This design was run with a modified .lib file in place of the original IHP SG13G2 PDK's. Gate delays, capacitances and power were changed (see the excerpt below), so these are not the results of the original IHP SG13G2. The PDK's .lef, .gds and wire RC files are unchanged.

**src/rtl/fetch_unit_pkg.sv**
```systemverilog
// rtl/fetch_unit_pkg.sv - shared types and constants for the fetch stage
package fetch_unit_pkg;

  typedef enum logic [1:0] {
    FS_IDLE   = 2'd0,
    FS_RUN    = 2'd1,
    FS_HALTED = 2'd2
  } fetch_state_t;

  localparam int LBL_N = 16;
  localparam int LBL_W = 4;

endpackage

```
**src/rtl/fetch_unit_branch_lut.sv**
```systemverilog
// rtl/fetch_unit_branch_lut.sv - branch-target table, registered write, combinational read
module branch_lut
  import fetch_unit_pkg::*;
#(
  parameter int PC_W = 10
) (
  input  logic             clk,
  input  logic             reset,
  input  logic             we,
  input  logic [LBL_W-1:0] widx,
  input  logic [PC_W-1:0]  wdata,
  input  logic [LBL_W-1:0] ridx,
  output logic [PC_W-1:0]  rdata
);

  logic [PC_W-1:0] mem [LBL_N];

  // Clear every entry on reset so unwritten labels resolve to address 0; otherwise accept writes
  always_ff @(posedge clk) begin
    if (reset) begin
      for (int i = 0; i < LBL_N; i++) begin
        mem[i] <= '0;
      end
    end else if (we) begin
      mem[widx] <= wdata;
    end
  end

  // Same-cycle read lets a taken branch redirect the PC with no bubble
  assign rdata = mem[ridx];

endmodule

```
**src/rtl/fetch_unit.sv**
```systemverilog
// rtl/fetch_unit.sv - program counter, run/halt control and retired-instruction counter
module fetch_unit
  import fetch_unit_pkg::*;
#(
  parameter int PC_W  = 10,
  parameter int CNT_W = 16
) (
  input  logic             Clk,
  input  logic             Reset,
  input  logic             Start,
  input  logic             BranchEn,
  input  logic [LBL_W-1:0] label_index,
  input  logic             Halt,
  input  logic             lut_we,
  input  logic [LBL_W-1:0] lut_idx,
  input  logic [PC_W-1:0]  lut_data,
  output logic [PC_W-1:0]  PC,
  output logic             Running,
  output logic             Done,
  output logic [CNT_W-1:0] instr_count
);

  fetch_state_t    state, state_next;
  logic            start_q;
  logic            start_rise;
  logic            lut_wr_ok;
  logic [PC_W-1:0] pc_next;
  logic [PC_W-1:0] lut_rdata;

  assign start_rise = Start & ~start_q;
  // The table is frozen while a program executes
  assign lut_wr_ok  = lut_we & (state != FS_RUN);

  branch_lut #(
    .PC_W (PC_W)
  ) u_branch_lut (
    .clk   (Clk),
    .reset (Reset),
    .we    (lut_wr_ok),
    .widx  (lut_idx),
    .wdata (lut_data),
    .ridx  (label_index),
    .rdata (lut_rdata)
  );

  // Previous Start level; sampled through reset so a Start held across reset is not an edge
  always_ff @(posedge Clk) begin
    start_q <= Start;
  end

  // State register
  always_ff @(posedge Clk) begin
    if (Reset) begin
      state <= FS_IDLE;
    end else begin
      state <= state_next;
    end
  end

  // Next state and next PC: Halt beats BranchEn beats sequential fetch
  always_comb begin
    state_next = state;
    pc_next    = PC;
    case (state)
      FS_IDLE, FS_HALTED: begin
        if (start_rise) begin
          state_next = FS_RUN;
          pc_next    = '0;
        end
      end
      FS_RUN: begin
        if (Halt) begin
          state_next = FS_HALTED;
        end else if (BranchEn) begin
          pc_next = lut_rdata;
        end else begin
          pc_next = PC + 1'b1;
        end
      end
      default: begin
        state_next = FS_IDLE;
        pc_next    = '0;
      end
    endcase
  end

  // PC and registered state decodes for Running/Done
  always_ff @(posedge Clk) begin
    if (Reset) begin
      PC      <= '0;
      Running <= 1'b0;
      Done    <= 1'b0;
    end else begin
      PC      <= pc_next;
      Running <= (state_next == FS_RUN);
      Done    <= (state_next == FS_HALTED);
    end
  end

  // Retired-instruction counter: cleared on a new run, saturating while running
  always_ff @(posedge Clk) begin
    if (Reset) begin
      instr_count <= '0;
    end else if (state != FS_RUN) begin
      if (start_rise) begin
        instr_count <= '0;
      end
    end else if (instr_count != {CNT_W{1'b1}}) begin
      instr_count <= instr_count + 1'b1;
    end
  end

endmodule
```
**config.mk**
```make
export PLATFORM = ihp-sg13g2
export DESIGN_NAME = fetch_unit
export DESIGN_NICKNAME = d
export VERILOG_FILES = /design/src/rtl/fetch_unit_pkg.sv /design/src/rtl/fetch_unit_branch_lut.sv /design/src/rtl/fetch_unit.sv
export SDC_FILE = /design/constraint.sdc
export NUM_CORES = 1
export LEC_CHECK = 0
export ABC_AREA = 0
export BUFFER_PORTS_ARGS = -buffer_cell sg13g2_buf_1
export CORE_UTILIZATION = 45
export CTS_CLUSTER_DIAMETER = 150
export DETAILED_ROUTE_END_ITERATION = 16
export GPL_TIMING_DRIVEN = 0
export LIB_FILES = /design/modified/sg13g2_stdcell_typ_1p20V_25C.lib
export SYNTH_ARGS = -nofsm -noshare
export SYNTH_HDL_FRONTEND = slang
export SYNTH_SLANG_ARGS = --single-unit
```
**constraint.sdc**
```tcl
create_clock -name Clk -period 1.43 [get_ports Clk]
set_input_delay 0.143 -clock Clk [delete_from_list [all_inputs] [get_ports Clk]]
set_output_delay 0.143 -clock Clk [all_outputs]
set_load 0.05 [all_outputs]
```
**ihp-sg13g2_excerpts/config.mk**
```make
# Some lines of ihp-sg13g2/config.mk
# A value set with ?= is a default, which the design's own settings replace.
export DONT_USE_CELLS += \
sg13g2_lgcp_1 \
sg13g2_sighold \
sg13g2_slgcp_1 \
sg13g2_dfrbp_2
export MIN_ROUTING_LAYER    ?= Metal2
export MAX_ROUTING_LAYER    ?= Metal5
```
**ihp-sg13g2_excerpts/tech.lef**
```lef
# Some lines of ihp-sg13g2/lef/sg13g2_tech.lef
LAYER Metal2
  TYPE ROUTING ;
  DIRECTION VERTICAL ;
  PITCH 0.48 ;
  WIDTH 0.20 ;
END Metal2
LAYER Metal3
  TYPE ROUTING ;
  DIRECTION HORIZONTAL ;
  PITCH 0.42 ;
  WIDTH 0.20 ;
END Metal3
LAYER Metal4
  TYPE ROUTING ;
  DIRECTION VERTICAL ;
  PITCH 0.48 ;
  WIDTH 0.20 ;
END Metal4
LAYER Metal5
  TYPE ROUTING ;
  DIRECTION HORIZONTAL ;
  PITCH 0.42 ;
  WIDTH 0.20 ;
END Metal5
# Some lines of ihp-sg13g2/lef/sg13g2_stdcell.lef
SITE CoreSite
  CLASS CORE ;
  SIZE 0.48 BY 3.78 ;
END CoreSite
```
**ihp-sg13g2_excerpts/setRC.tcl**
```tcl
# Some lines of ihp-sg13g2/setRC.tcl
# kohm/um and pF/um, for estimates until the routed wires are extracted.
set_layer_rc -layer Metal2 -resistance 2.53519E-03 -capacitance 1.69121E-04
set_layer_rc -layer Metal3 -resistance 1.54329E-03 -capacitance 1.82832E-04
set_layer_rc -layer Metal4 -resistance 6.31424E-04 -capacitance 1.66454E-04
set_layer_rc -layer Metal5 -resistance 6.84051E-04 -capacitance 8.57431E-05
set_wire_rc -signal -resistance 2.07259E-03 -capacitance 1.73072E-04
set_wire_rc -clock -resistance 2.48603E-03 -capacitance 1.44812E-04
```
**ihp-sg13g2_excerpts/modified/cells.lib**
```liberty
/* modified .lib (not the original values) */
/* An excerpt, not the whole library; the values are the modified ones that the flow read. Cells:
   for some kinds of gate, the type with the most total area after synthesis of the first run. Some
   cells of the worst setup path after layout of the first run are included. Delay tables are given
   for some arcs of that path, cut to the rows and columns near its slews and loads. Where several
   tables fit an arc's edges, the slowest sets its delay; tables that set no delay on this path are
   left out. Further tables are examples, with their first few index points only. Other cells,
   attributes and tables are omitted. */
/* /design/modified/sg13g2_stdcell_typ_1p20V_25C.lib (modified) */
library (sg13g2_stdcell_typ_1p20V_25C) {
  delay_model : table_lookup;
  capacitive_load_unit (1,pf);
  leakage_power_unit : "1pW";
  time_unit : "1ns";
  voltage_unit : "1V";
  nom_voltage : 1.2;
  power_lut_template (POWER_7x7ds1) {
    variable_1 : input_transition_time;
    variable_2 : total_output_net_capacitance;
  }
  lu_table_template (TIMING_DELAY_7x7ds1) {
    variable_1 : input_net_transition;
    variable_2 : total_output_net_capacitance;
  }
  power_lut_template (passive_POWER_7x1ds1) {
    variable_1 : input_transition_time;
  }
  cell (sg13g2_a21oi_1) {
    area : 9.072;
    cell_leakage_power : 98.4502;
    pin (Y) {
      direction : "output";
      function : "!((A1*A2)+B1)";
      timing () {
        related_pin : "A1";
        timing_sense : negative_unate;
        timing_type : combinational;
        cell_rise (TIMING_DELAY_7x7ds1) {
          index_1 ("0.0186, 0.0966");
          index_2 ("0.001, 0.0234, 0.039");
          values ( \
            "0.0304916, 0.116157, 0.174678", \
            "0.0472211, 0.137255, 0.196052" \
          );
        }
      }
    }
    pin (A1) {
      direction : "input";
      capacitance : 0.00370712;
    }
    pin (A2) {
      direction : "input";
      capacitance : 0.00375087;
    }
    pin (B1) {
      direction : "input";
      capacitance : 0.0035403;
    }
  }
  cell (sg13g2_and2_1) {
    area : 9.072;
    pin (X) {
      direction : "output";
      function : "(A*B)";
      timing () {
        related_pin : "B";
        timing_sense : positive_unate;
        timing_type : combinational;
        cell_fall (TIMING_DELAY_7x7ds1) {
          index_1 ("0.0186, 0.0966, 0.174");
          index_2 ("0.001, 0.0234");
          values ( \
            "0.0368669, 0.070779", \
            "0.0584195, 0.0930102", \
            "0.0725172, 0.107917" \
          );
        }
      }
    }
    pin (A) {
      direction : "input";
      capacitance : 0.00246628;
    }
    pin (B) {
      direction : "input";
      capacitance : 0.00246004;
    }
  }
  cell (sg13g2_and3_1) {
    area : 12.7008;
    cell_leakage_power : 136.396;
    pin (X) {
      direction : "output";
      function : "(A*B*C)";
    }
    pin (A) {
      direction : "input";
      capacitance : 0.00245965;
    }
    pin (B) {
      direction : "input";
      capacitance : 0.00243898;
    }
    pin (C) {
      direction : "input";
      capacitance : 0.00244681;
    }
  }
  cell (sg13g2_buf_2) {
    area : 9.072;
    pin (X) {
      direction : "output";
      function : "A";
      timing () {
        related_pin : "A";
        timing_sense : positive_unate;
        timing_type : combinational;
        cell_fall (TIMING_DELAY_7x7ds1) {
          index_1 ("0.0186, 0.0966");
          index_2 ("0.001, 0.0468");
          values ( \
            "0.065321, 0.131148", \
            "0.104142, 0.171359" \
          );
        }
      }
    }
    pin (A) {
      direction : "input";
      capacitance : 0.00280261;
    }
  }
  cell (sg13g2_buf_8) {
    area : 23.5872;
    cell_leakage_power : 574.933;
    pin (X) {
      direction : "output";
      function : "A";
    }
    pin (A) {
      direction : "input";
      capacitance : 0.00916538;
    }
  }
  cell (sg13g2_dfrbpq_1) {
    area : 48.9888;
    cell_leakage_power : 444.149;
    pin (Q) {
      direction : "output";
      function : "IQ";
      timing () {
        related_pin : "CLK";
        timing_sense : non_unate;
        timing_type : rising_edge;
        cell_rise (TIMING_DELAY_7x7ds1) {
          index_1 ("0.0186, 0.0966, 0.174");
          index_2 ("0.001, 0.0234, 0.039");
          values ( \
            "0.134428, 0.190538, 0.22779", \
            "0.166739, 0.223344, 0.260695", \
            "0.188815, 0.245315, 0.282657" \
          );
        }
      }
    }
    pin (CLK) {
      direction : "input";
      capacitance : 0.0034344;
      internal_power () {
        rise_power (passive_POWER_7x1ds1) {
          index_1 ("0.0186, 0.0966, 0.174");
          values ( \
            "0.0101631, 0.00980766, 0.00983195" \
          );
        }
      }
    }
    pin (D) {
      direction : "input";
      capacitance : 0.00176033;
    }
    pin (RESET_B) {
      direction : "input";
      capacitance : 0.00630746;
    }
    ff (IQ,IQN) {
      clear : "RESET_B'";
      clocked_on : "CLK";
      next_state : "D";
    }
  }
  cell (sg13g2_inv_1) {
    area : 5.4432;
    cell_leakage_power : 52.2927;
    pin (Y) {
      direction : "output";
      function : "!(A)";
      timing () {
        related_pin : "A";
        timing_sense : negative_unate;
        timing_type : combinational;
        cell_rise (TIMING_DELAY_7x7ds1) {
          index_1 ("0.0186, 0.0966, 0.174");
          index_2 ("0.001, 0.0234");
          values ( \
            "0.0123388, 0.0509381", \
            "0.0239, 0.0764274", \
            "0.0296756, 0.096618" \
          );
        }
      }
    }
    pin (A) {
      direction : "input";
      capacitance : 0.00392841;
    }
  }
  cell (sg13g2_mux2_1) {
    area : 18.144;
    cell_leakage_power : 302.997;
    pin (X) {
      direction : "output";
      function : "(!S*A0)+(S*A1)";
      timing () {
        related_pin : "S";
        timing_sense : negative_unate;
        timing_type : combinational;
        when : "(A0 * !A1)";
        cell_fall (TIMING_DELAY_7x7ds1) {
          index_1 ("0.0966, 0.174, 0.3294");
          index_2 ("0.001, 0.0234");
          values ( \
            "0.173712, 0.240377", \
            "0.195199, 0.261745", \
            "0.22602, 0.292661" \
          );
        }
      }
      internal_power () {
        related_pin : "S";
        rise_power (POWER_7x7ds1) {
          index_1 ("0.0186, 0.0966, 0.174");
          index_2 ("0.001, 0.0234, 0.039");
          values ( \
            "0.00762449, 0.00794419, 0.00796729", \
            "0.00754776, 0.00785125, 0.00790031", \
            "0.00752155, 0.00776557, 0.00781732" \
          );
        }
      }
    }
    pin (A0) {
      direction : "input";
      capacitance : 0.00275274;
    }
    pin (A1) {
      direction : "input";
      capacitance : 0.00285576;
    }
    pin (S) {
      direction : "input";
      capacitance : 0.00499981;
    }
  }
  cell (sg13g2_nand2_1) {
    area : 7.2576;
    cell_leakage_power : 64.184;
    pin (Y) {
      direction : "output";
      function : "!(A*B)";
      timing () {
        related_pin : "B";
        timing_sense : negative_unate;
        timing_type : combinational;
        cell_rise (TIMING_DELAY_7x7ds1) {
          index_1 ("0.0186, 0.0966, 0.174");
          index_2 ("0.001, 0.0234, 0.039");
          values ( \
            "0.0214481, 0.073092, 0.108164", \
            "0.0423116, 0.108113, 0.144191", \
            "0.0534097, 0.136161, 0.176137" \
          );
        }
      }
    }
    pin (A) {
      direction : "input";
      capacitance : 0.00363627;
    }
    pin (B) {
      direction : "input";
      capacitance : 0.00375243;
    }
  }
  cell (sg13g2_nor2b_1) {
    area : 9.072;
    cell_leakage_power : 177.151;
    pin (Y) {
      direction : "output";
      function : "!(A+!B_N)";
      timing () {
        related_pin : "B_N";
        timing_sense : positive_unate;
        timing_type : combinational;
        cell_rise (TIMING_DELAY_7x7ds1) {
          index_1 ("0.0966, 0.174");
          index_2 ("0.0234, 0.039, 0.0648");
          values ( \
            "0.15641, 0.215857, 0.313879", \
            "0.170759, 0.230184, 0.328277" \
          );
        }
      }
      internal_power () {
        related_pin : "B_N";
        rise_power (POWER_7x7ds1) {
          index_1 ("0.0186, 0.0966, 0.174");
          index_2 ("0.001, 0.0234, 0.039");
          values ( \
            "0.00349267, 0.00362656, 0.003617", \
            "0.00341292, 0.0035843, 0.00365929", \
            "0.00338622, 0.00354363, 0.0035491" \
          );
        }
      }
    }
    pin (A) {
      direction : "input";
      capacitance : 0.00400517;
    }
    pin (B_N) {
      direction : "input";
      capacitance : 0.00310432;
    }
  }
  cell (sg13g2_o21ai_1) {
    area : 9.072;
    cell_leakage_power : 87.3816;
    pin (Y) {
      direction : "output";
      function : "!((A1+A2)*B1)";
      timing () {
        related_pin : "A1";
        timing_sense : negative_unate;
        timing_type : combinational;
        cell_rise (TIMING_DELAY_7x7ds1) {
          index_1 ("0.0186, 0.0966");
          index_2 ("0.001, 0.0234");
          values ( \
            "0.0421101, 0.140885", \
            "0.0600694, 0.1613" \
          );
        }
      }
    }
    pin (A1) {
      direction : "input";
      capacitance : 0.00461902;
    }
    pin (A2) {
      direction : "input";
      capacitance : 0.00457662;
    }
    pin (B1) {
      direction : "input";
      capacitance : 0.00439719;
    }
  }
  cell (sg13g2_or2_1) {
    area : 9.072;
    cell_leakage_power : 156.257;
    pin (X) {
      direction : "output";
      function : "(A+B)";
      timing () {
        related_pin : "A";
        timing_sense : positive_unate;
        timing_type : combinational;
        cell_rise (TIMING_DELAY_7x7ds1) {
          index_1 ("0.0186, 0.0966, 0.174");
          index_2 ("0.001, 0.0234, 0.039");
          values ( \
            "0.043966, 0.095426, 0.129304", \
            "0.0729537, 0.124822, 0.158741", \
            "0.0916477, 0.144194, 0.178081" \
          );
        }
      }
    }
    pin (A) {
      direction : "input";
      capacitance : 0.003555;
    }
    pin (B) {
      direction : "input";
      capacitance : 0.00330785;
    }
  }
  cell (sg13g2_tiehi) {
    area : 7.2576;
    cell_leakage_power : 37.1623;
    pin (L_HI) {
      direction : "output";
      function : "1";
    }
  }
  cell (sg13g2_xnor2_1) {
    area : 14.5152;
    cell_leakage_power : 227.877;
    pin (Y) {
      direction : "output";
      function : "!(A^B)";
      timing () {
        related_pin : "A";
        timing_sense : non_unate;
        timing_type : combinational;
        cell_rise (TIMING_DELAY_7x7ds1) {
          index_1 ("0.0186, 0.0966, 0.174");
          index_2 ("0.001, 0.0234, 0.039");
          values ( \
            "0.0549401, 0.188279, 0.27911", \
            "0.0827572, 0.220769, 0.311968", \
            "0.100038, 0.248831, 0.340817" \
          );
        }
      }
    }
    pin (A) {
      direction : "input";
      capacitance : 0.00590288;
    }
    pin (B) {
      direction : "input";
      capacitance : 0.00534273;
    }
  }
}
```
(results with the modified .lib)
# Cells and area after synthesis of the first run, for the excerpt's cell types
synth_cell_usage:
  columns: ["cell", "n", "area_um2"]
  rows:
  - ["dfrbpq_1", 189, 9258.9]
  - ["mux2_1", 139, 2522.0]
  - ["nor2b_1", 119, 1079.6]
  - ["nand2_1", 131, 950.7]
  - ["o21ai_1", 75, 680.4]
  - ["buf_8", 15, 353.8]
  - ["buf_2", 24, 217.7]
  - ["a21oi_1", 20, 181.4]
  - ["and3_1", 6, 76.2]
  - ["and2_1", 8, 72.6]
  - ["inv_1", 7, 38.1]
  - ["xnor2_1", 2, 29.0]
  - ["or2_1", 3, 27.2]
  - ["tiehi", 1, 7.3]
  - ["types not in the excerpt (21)", 183, 2944.6]
  - ["all cells", 922, 18439.6]

# Slew, load and delay along the final worst setup path of the first run
# Loads are pin plus wire capacitance. Wire resistance can move a delay away from a plain table lookup.
layout_path_start:
  path_kind: "reg2reg"
  launch_clk_at_ns: 0.4177
layout_arcs:
  columns: ["cell", "arc", "edge_in_out", "input_wire_delay_ns", "input_transition_ns", "load_cap_pF", "arc_delay_ns"]
  rows:
  - ["dfrbpq_1", "CLK->Q", "rise->rise", 0.0000, 0.0337, 0.0335, 0.2209]
  - ["nor2b_1", "B_N->Y", "rise->rise", 0.0002, 0.1215, 0.0345, 0.2031]
  - ["nor4_1", "D->Y", "rise->fall", 0.0002, 0.1942, 0.0105, 0.0716]
  - ["and2_1", "B->X", "fall->fall", 0.0002, 0.0489, 0.0043, 0.0502]
  - ["buf_2", "A->X", "fall->fall", 0.0000, 0.0154, 0.0186, 0.0889]
  - ["nand2_1", "B->Y", "fall->rise", 0.0003, 0.0430, 0.0067, 0.0421]
  - ["buf_4", "A->X", "rise->rise", 0.0001, 0.0350, 0.0357, 0.1153]
  - ["buf_2", "A->X", "rise->rise", 0.0004, 0.0544, 0.1023, 0.2356]
  - ["mux2_1", "S->X", "rise->fall", 0.0021, 0.2285, 0.0036, 0.2136]
layout_capture:
  arrival_time_ns: 1.6628
  required_time_ns: 1.7440
  path_slack_ns: 0.0813

(results with the modified .lib)
==> results.yml, run 1 <==
critical_path:
  crit_required_ps: 1740
  startpoint_type: "flip-flop"
  crit_fanout: 8
  cp-end-kind: "flip-flop"
  worstSetupStartpoint: "state[0]$_SDFF_PP0_"
  crit_type: "flip-flop to flip-flop"
  cp.arrival_ps: 1660
  r2r_start: "state[0]$_SDFF_PP0_"
  reg2reg_slack_ps: 80
floorplanning:
  io_pins: 52
  die_h_um: 237.4
  n_tap_cell: 0
  row_count: 53
  die_w_um: 237.4
  start_util_pct: 45.55
  coreArea_sq_um: 40480
  die-area_sq_um: 56370
status:
  outcome: "complete, but fails checks"
  violations: "max-fanout violations"
global_route:
  grtUsageTotal_pct: 9.751
  grt_max_degree: 17
  grtUsagemetal4_pct: 0.3323
  grt-busiest-layer: "Metal2"
  grt_use_metal2_pct: 23.96
  grt_pass1_wl_mm: 60.72
  grt_pass1_vias: 7757
  antenna_found_initial: 0
  overflow: 0
  grt.metal3_usage_pct: 15.55
sta:
  maxSlewHeadroom_pct: 78.39
  fin_crit_sh_pct: 94.32
  rsz0062_at_grt: "no"
  worstMarginPinSlew_ps: 541.9
  setup_viol: 0
  drv_fanout: 1
  fmax_ghz: 0.7414
  drv_slew: 0
  hold_viol_final: 0
  fin_crit_ps: 1349
  clock_skew_ps: 12.54
power:
  ir_drop_v: 0.01886
  total_power_mw: 13.50
  power_density_nw_per_um2: 607.5
  leakage_nw: 902.5
detailed_routing:
  wl_per_cell_um: 32.45
  antenna_left: 0
  post-route-drc-count: 0
  firstDrtPassIters: 5
  initialDrtViolationCount: 448
  vias: 7608
  via_per_inst: 6.000
  routed_wl_mm: 41.15
logic_synthesis:
  netlist_instances: 922
  netlist-cell-type-count: 35
  syn_avg_cell_area_sq_um: 20.00
  yosysSeqAreaShare_pct: 50.21
  ys.flop_type: "dfrbpq_1"
  syn_area_sq_um: 18440
  synth_seq_cells: 189
  yosys_warnings: 1
clocking:
  cts_tree: "done"
  clockBufferDepth: 3
  cts.sink_count: 189
  htree_levels: 5
  clock_latency_ps: 420
  path_clk_slew_ps: 30
  root_buffer: "buf_8"
  cts_made_buffers: 49
placed_design:
  hpwl_mm: 30.80
  dpl-instance-area_sq_um: 20520
  gp_congestion: 0.4559
  portBuffers: 32
final_layout:
  final_cell_area_sq_um: 22230
  final_cell_mix: "189 x dfrbpq_1, 189 x tiehi, 139 x mux2_1"
  fin_util_pct: 54.91
  layout-area-overhead-vs-synth_pct: 20.55
  num-nets-final: 1291
  drive_gt1_share_pct: 11.28
  antenna_cells: 0
hold_path:
  holdCritStartpoint: "lut_data[9]"
  hold_path_class: "input port to flip-flop"
job:
  maxCapViolations: 0
## stage by stage
| step | hold slack, ps | TNS (ps) | worst slack, ps | cells |
|---|---|---|---|---|
| global route | 1.649 | 0 | 1.029 | 1268 |
| finish | 21.11 | 0 | 81.27 | 1268 |
| detailed placement | 236.3 | -12030 | -388.4 | 1208 |
| floorplan | 170.7 | 0 | 259.2 | 1110 |
| global placement | 233.3 | 0 | 180.3 | 1142 |
| CTS | 3.554 | 0 | 7.481 | 1267 |
## synth_stat cells, types with 4 or more instances
master    count  area share [%]
nor2b_1     119             5.9
buf_8        15             1.9
nand2b_1      8            0.39
buf_1        33             1.3
buf_2        24             1.2
mux4_1       39             8.1
and2_1        8            0.39
a22oi_1       4            0.24
nand4_1       4            0.24
mux2_1      139              14
and3_1        6            0.41
nand3_1      16            0.79
a21oi_1      20            0.98
dfrbpq_1    189              50
buf_4        22             1.7
nand3b_1      6            0.41
nor2_1       19            0.75
nand2_1     131             5.2
inv_1         7            0.21
o21ai_1      75             3.7
nor3_2        4            0.35
nor3_1       12            0.59
## registers in the layout (all words and copies together) (netlist names)
register          flops
start_q               1
instr_count          16
state                 2
PC                   10
u_branch_lut.mem    160
## where the power goes
part,switching (mW),internal (mW)
clock network,1.90,4.21
logic,0.419,0.302
registers,0.0237,6.65
## path summary, 6_finish.rpt
check	end	cells past startpoint
min reg2reg	u_branch_lut.mem[11][7]$_SDFFCE_PN0P_	2
max	u_branch_lut.mem[6][6]$_SDFFCE_PN0P_	8
max reg2reg	u_branch_lut.mem[6][6]$_SDFFCE_PN0P_	8
min	u_branch_lut.mem[1][9]$_SDFFCE_PN0P_	2
## timing repair
item,4_1_cts,5_1_grt
endpoints found under the setup margin,99,72
setup buffers,1,0
gates resized for setup,11,16
pin swaps,1,0
hold endpoints to repair,14,3
cloned,0,0
hold buffers,6,1
## per-layer routing
layer | routed length (um) | up-vias
Metal5 | 3 | -
Metal3 | 18390 | 175
Metal2 | 21370 | 3571
Metal1 | - | 3860
Metal4 | 1389 | 2
## worst max-delay path: stages, from the launching register on
cell,delay [ps]
dfrbpq_1,220
nor2b_1,200
nor4_1,70
and2_1,50
buf_2,90
nand2_1,40
buf_4,120
buf_2,240
mux2_1,210
## cells by family (layout without fill, tap and decap cells)
kind of cell,Yosys count,in the layout,synth area share (%)
muxes,178,178,21.74
other,1,189,0.03936
xor gates and xnor gates,3,3,0.2362
DFF,189,189,50.21
and+or+nand+nor,348,348,16.32
buffers and inverters,101,259,6.337
AOI/OAI and AO/OA,102,102,5.116
## cell type report
class,count,area (sq um)
Clock buffer,49,1504
Clock inverter,3,16.33
Tie cell,189,1372
Sequential cell,189,9259
Buffer,94,1130
Multi-Input combinational cell,631,8005
Inverter,7,38.10
Fill cell,2144,18260
Timing Repair Buffer,106,903.6
(Power assumes the default switching activity.)
==> run 2, diff against run 1 <==
Settings changed: SETUP_SLACK_MARGIN set to 0.4.
(results with the modified .lib)
==> results.yml, run 2 (synthesized netlist as in run 1, its figures left out) <==
status:
  outcome: "complete, but fails checks"
  violations: "max-fanout violations"
placed_design:
  dpl-instance-area_sq_um: 20600
  portBuffers: 32
  dp.cells: 1208
  gp_congestion: 0.4498
  hpwl_mm: 30.49
  post-place-ws_ps: -465.0
detailed_routing:
  initialDrtViolationCount: 392
  post-route-drc-count: 0
  wl_per_cell_um: 31.98
  firstDrtPassIters: 4
  routed_wl_mm: 42.02
  via_per_inst: 5.904
  vias: 7758
  antenna_left: 0
final_layout:
  final_cell_count_no_fill: 1314
  final_cell_area_sq_um: 24000
  fill_cells: 2006
  layout_commonest_cell: "tiehi"
  drive_gt1_share_pct: 19.71
  top_register: "u_branch_lut.mem"
  antenna_cells: 0
  fin_util_pct: 59.29
  layout-area-overhead-vs-synth_pct: 30.18
  final_cell_mix: "189 x tiehi, 182 x dfrbpq_1, 139 x mux2_1"
  num-nets-final: 1336
  largestRegisters: "u_branch_lut.mem x160, instr_count x16, PC x10"
  largest_reg_flops: 160
floorplanning:
  die_w_um: 237.4
  start_util_pct: 45.55
  row_count: 53
  die_h_um: 237.4
  io_pins: 52
  coreArea_sq_um: 40480
  n_tap_cell: 0
  die-area_sq_um: 56370
power:
  p_sw_share_pct: 17.19
  ir_drop_v: 0.01369
  p_int_mw: 11.25
  power_density_nw_per_um2: 565.7
  switching_power_mw: 2.334
  power_frac_comb_pct: 6.1
  total_power_mw: 13.58
  leakage_nw: 871.7
  clockPowerShare_pct: 44.8
  p_seq_share_pct: 49.1
sta:
  hold_viol_final: 0
  worstMarginPinSlew_ps: 370.5
  clock_skew_ps: 16.51
  fmax_ghz: 0.9097
  drv_fanout: 1
  hold_ws_ps: 32.00
  maxSlewHeadroom_pct: 85.22
  fin_crit_ps: 1099
  rsz0062_at_grt: "yes"
  setup_viol: 0
  tns_ps: 0
  drv_slew: 0
  fin_crit_sh_pct: 76.87
  setup_slack_ps: 330.8
critical_path:
  cp-end-kind: "flip-flop"
  startpoint_type: "flip-flop"
  crit_required_ps: 1730
  crit_fanout: 8
  crit_type: "flip-flop to flip-flop"
  cp.arrival_ps: 1400
global_route:
  grt_max_degree: 17
  grt_pass1_wl_mm: 60.64
  overflow: 0
  grtUsageTotal_pct: 9.710
  antenna_found_initial: 0
  grt_pass1_vias: 7896
clocking:
  clockBufferDepth: 3
  htree_levels: 5
  clock_latency_ps: 420
  cts_made_buffers: 49
  cts_tree: "done"
  cts.sink_count: 189
  root_buffer: "buf_8"
  path_clk_slew_ps: 30
hold_path:
  hold_path_class: "input port to flip-flop"
job:
  maxCapViolations: 0
-- run 2: cell types whose count changed in the layout (fill, tap and decap cells not counted), moves of 5 or more --
cell and delta:
buf_1 -5, buf_16 +18, buf_2 +5, buf_4 -6, buf_8 +29, dfrbpq_1 -7, dfrbpq_2 +7, dlygate4sd3_1 +5
nand2_1 -50, nand2_2 +50, nor3_1 -5, nor3_2 +5
-- run 2: cell type report --
type	instances	area [sq um]	share of cell area, %
flip-flops and latches	189	9272	38.62
clock inverters	3	16.33	0.06803
inverters	7	38.10	0.1587
repair buffers	151	2272	9.463
plain buffers	94	1259	5.246
multi-input cells	631	8265	34.43
tie cells	189	1372	5.714
clock buffers	50	1511	6.296
-- run 2: worst max-delay path, stage by stage, from the launching register on --
cell,delay [ps]
dfrbpq_2,170
nand2b_2,80
buf_8,80
buf_16,70
nand3_1,100
buf_1,120
nor3_2,70
buf_2,120
buf_8,110
nand2_2,50
o21ai_1,40
-- run 2: power groups by stage --
stage          clock network, mW  logic [mW]  registers (mW)
5_1_grt                     6.33       0.880            6.67
2_1_floorplan                  0       0.487            6.74
3_5_place_dp                   0       0.691            6.74
3_3_place_gp                   0       0.640            6.74
4_1_cts                     6.11       0.755            6.67
6_report                    6.08       0.828            6.67
-- run 2: worst paths after layout --
path,from,end,slack [ps],depth (start not counted)
max,state[1]$_SDFF_PP0_,u_branch_lut.mem[11][6]$_SDFFCE_PN0P_,330,10
min,lut_data[5],u_branch_lut.mem[2][5]$_SDFFCE_PN0P_,30,2
min reg2reg,u_branch_lut.mem[11][0]$_SDFFCE_PN0P_,u_branch_lut.mem[11][0]$_SDFFCE_PN0P_,240,2
max reg2reg,state[1]$_SDFF_PP0_,u_branch_lut.mem[11][6]$_SDFFCE_PN0P_,330,10
-- run 2: what timing repair did --
item / 4_1_cts / 5_1_grt
gates resized for setup: 124 / 72
gates cloned: 0 / 0
hold buffers: 7 / 5
hold endpoints to repair: 12 / 8
endpoints found under the setup margin: 176 / 149
setup buffers: 18 / 23
pin swaps: 7 / 8
-- run 2: routing by layer --
layer / part of all wire, % / vias up / wire [um] / GRT usage [%]
Metal1: - / 3953 / - / -
Metal4: 3.4 / 2 / 1430 / 0.4482
Metal2: 52 / 3614 / 22010 / 23.48
Metal5: 0.071 / - / 30 / 0
Metal3: 44 / 189 / 18550 / 15.70
==> run 3, diff against run 2 <==
Settings changed: PLACE_DENSITY set to 0.66.
Clock period 1.43 ns to 1 ns, I/O delays scaled along.
(results with the modified .lib)
==> results.yml, run 3 (synthesized netlist as in run 1, its figures left out) <==
sta:
  rsz0062_at_grt: "yes"
  fin_crit_ps: 1135
  drv_fanout: 1
  setup_slack_ps: -135.1
  clock_skew_ps: 9.421
  setup_viol: 142
  fmax_ghz: 0.8810
  drv_slew: 0
  worstMarginPinSlew_ps: 340.9
  tns_ps: -9841
  fin_crit_sh_pct: 113.5
  maxSlewHeadroom_pct: 86.41
  hold_viol_final: 1
  hold_ws_ps: -31.74
detailed_routing:
  initialDrtViolationCount: 466
  wl_per_cell_um: 31.81
  vias: 8222
  route.metal4.wl_mm: 1.870
  highest_layer: "Metal5"
  routed_wl_mm: 43.99
  routed-wl-metal3_mm: 19.32
  wl_metal2_mm: 22.79
  post-route-drc-count: 0
  firstDrtPassIters: 5
  antenna_left: 0
  via_per_inst: 5.945
critical_path:
  cpPeakStageDelay_ps: 160
  startpoint_type: "flip-flop"
  path_delay_family: "buffers and inverters"
  cp_common_cell: "buf_8"
  reg2reg_slack_ps: -140
  crit_required_ps: 1320
  cp-end-kind: "flip-flop"
  worstPathCellList: "nand2b_2 -> buf_8 -> buf_16 -> buf_1 -> buf_8 -> buf_8 -> a21oi_2 -> buf_1 -> nand2_1 -> a21oi_1 -> nand2b_1"
  crit_buf_inv: 6
  r2r_cells: 11
  cp.arrival_ps: 1450
  crit_fanout: 3
  critPathSlowestCell: "dfrbpq_2"
  r2r_start: "state[1]$_SDFF_PP0_"
  r2r-end: "instr_count[1]$_SDFFE_PP0P_"
  crit_type: "flip-flop to flip-flop"
placed_design:
  post-place-ws_ps: -831.1
  portBuffers: 32
  gp_congestion: 0.4466
  hpwl_mm: 30.55
floorplanning:
  coreArea_sq_um: 40480
  start_util_pct: 45.55
  die_w_um: 237.4
  io_pins: 52
  n_tap_cell: 0
  die_h_um: 237.4
  die-area_sq_um: 56370
  row_count: 53
final_layout:
  layout_commonest_cell: "tiehi"
  antenna_cells: 0
  top_register: "u_branch_lut.mem"
  fin_util_pct: 62.90
  layout-area-overhead-vs-synth_pct: 38.10
  final_cell_mix: "189 x tiehi, 161 x dfrbpq_1, 139 x mux2_1"
  drive_gt1_share_pct: 23.28
  largestRegisters: "u_branch_lut.mem x160, instr_count x16, PC x10"
  num-nets-final: 1404
  largest_reg_flops: 160
clocking:
  root_buffer: "buf_8"
  cts.sink_count: 189
  cts_hold_repair.buffers: 23
  htree_levels: 5
  path_clk_slew_ps: 40
  cts_made_buffers: 49
  clock_latency_ps: 420
  cts_tree: "done"
  clockBufferDepth: 3
status:
  outcome: "complete, but fails checks"
  violations: "negative hold slack, max-fanout violations, negative setup slack"
global_route:
  grt_pass1_wl_mm: 63.96
  antenna_found_initial: 0
  grt_max_degree: 17
  grtUsageTotal_pct: 10.19
  grt_pass1_vias: 8290
  overflow: 0
hold_path:
  holdCritStartpoint: "Reset"
  worstHoldEndpoint: "PC[2]$_SDFFE_PP0P_"
  hold_depth: 4
  hold_path_class: "input port to flip-flop"
power:
  leakage_nw: 849.8
  power_density_nw_per_um2: 772.2
  ir_drop_v: 0.03159
job:
  maxCapViolations: 0
## run 3: cell types whose count changed in the layout (fill, tap and decap cells not counted), moves of 4 or more
| cell | change |
|---|---|
| buf_1 | +18 |
| buf_16 | +4 |
| buf_8 | +41 |
| dfrbpq_1 | -21 |
| dfrbpq_2 | +21 |
| dlygate4sd3_1 | +11 |
| nand2_1 | +5 |
| nand2_2 | -5 |
## run 3: what timing repair did
action / 4_1_cts / 5_1_grt
hold endpoints to repair: 60 / 3
pin swaps: 16 / 7
resized for setup: 281 / 31
setup endpoints to repair: 216 / 216
setup buffers: 78 / 20
## run 3: layout make-up
class	instances	area (sq um)
plain buffers	94	1530
multi-input cells	631	8285
flip-flops and latches	189	9310
tie cells	189	1372
repair buffers	219	3397
fillers	1887	15020
clock inverters	3	16.33
clock buffers	51	1519
inverters	7	38.10
## run 3: worst reg2reg max path, delay by kind of cell, from the launching register on
kind / cells / stage delay [ps]
simple gates: 3 / 210
compound gates: 2 / 130
flops: 1 / 160
buf+inv: 6 / 520
## run 3: worst max-delay path by stage
stage / from / to / slack (ps) / cells past startpoint
after global routing: state[1]$_SDFF_PP0_ / instr_count[1]$_SDFFE_PP0P_ / -210 / 11
after floorplan: state[1]$_SDFF_PP0_ / u_branch_lut.mem[14][9]$_SDFFCE_PN0P_ / -70 / 7
final: state[1]$_SDFF_PP0_ / instr_count[1]$_SDFFE_PP0P_ / -140 / 11
after global placement: label_index[0] / PC[1]$_SDFFE_PP0P_ / -210 / 6
after CTS: state[1]$_SDFF_PP0_ / u_branch_lut.mem[13][7]$_SDFFCE_PN0P_ / -130 / 10
after detailed placement: label_index[1] / PC[7]$_SDFFE_PP0P_ / -830 / 9
## run 3: metal layers
layer / vias to the layer above / GRT usage (%)
Metal5: - / 0
Metal4: 4 / 0.2550
Metal3: 248 / 16.31
Metal2: 3866 / 25.07
Metal1: 4104 / -
## run 3: stage by stage
stage               cells  power, mW  instance area (sq um)
floorplan            1110      10.38                  20160
global placement     1142      10.59                  20390
detailed placement   1208      10.67                  20870
CTS                  1363      19.63                  25110
global route         1383      20.10                  25470
finish               1383      19.66                  25470
## run 3: report_power, final
part,internal (mW),switching [mW]
clock network,6.05,2.73
logic,0.681,0.666
registers,9.51,0.0339
total,16.2,3.43
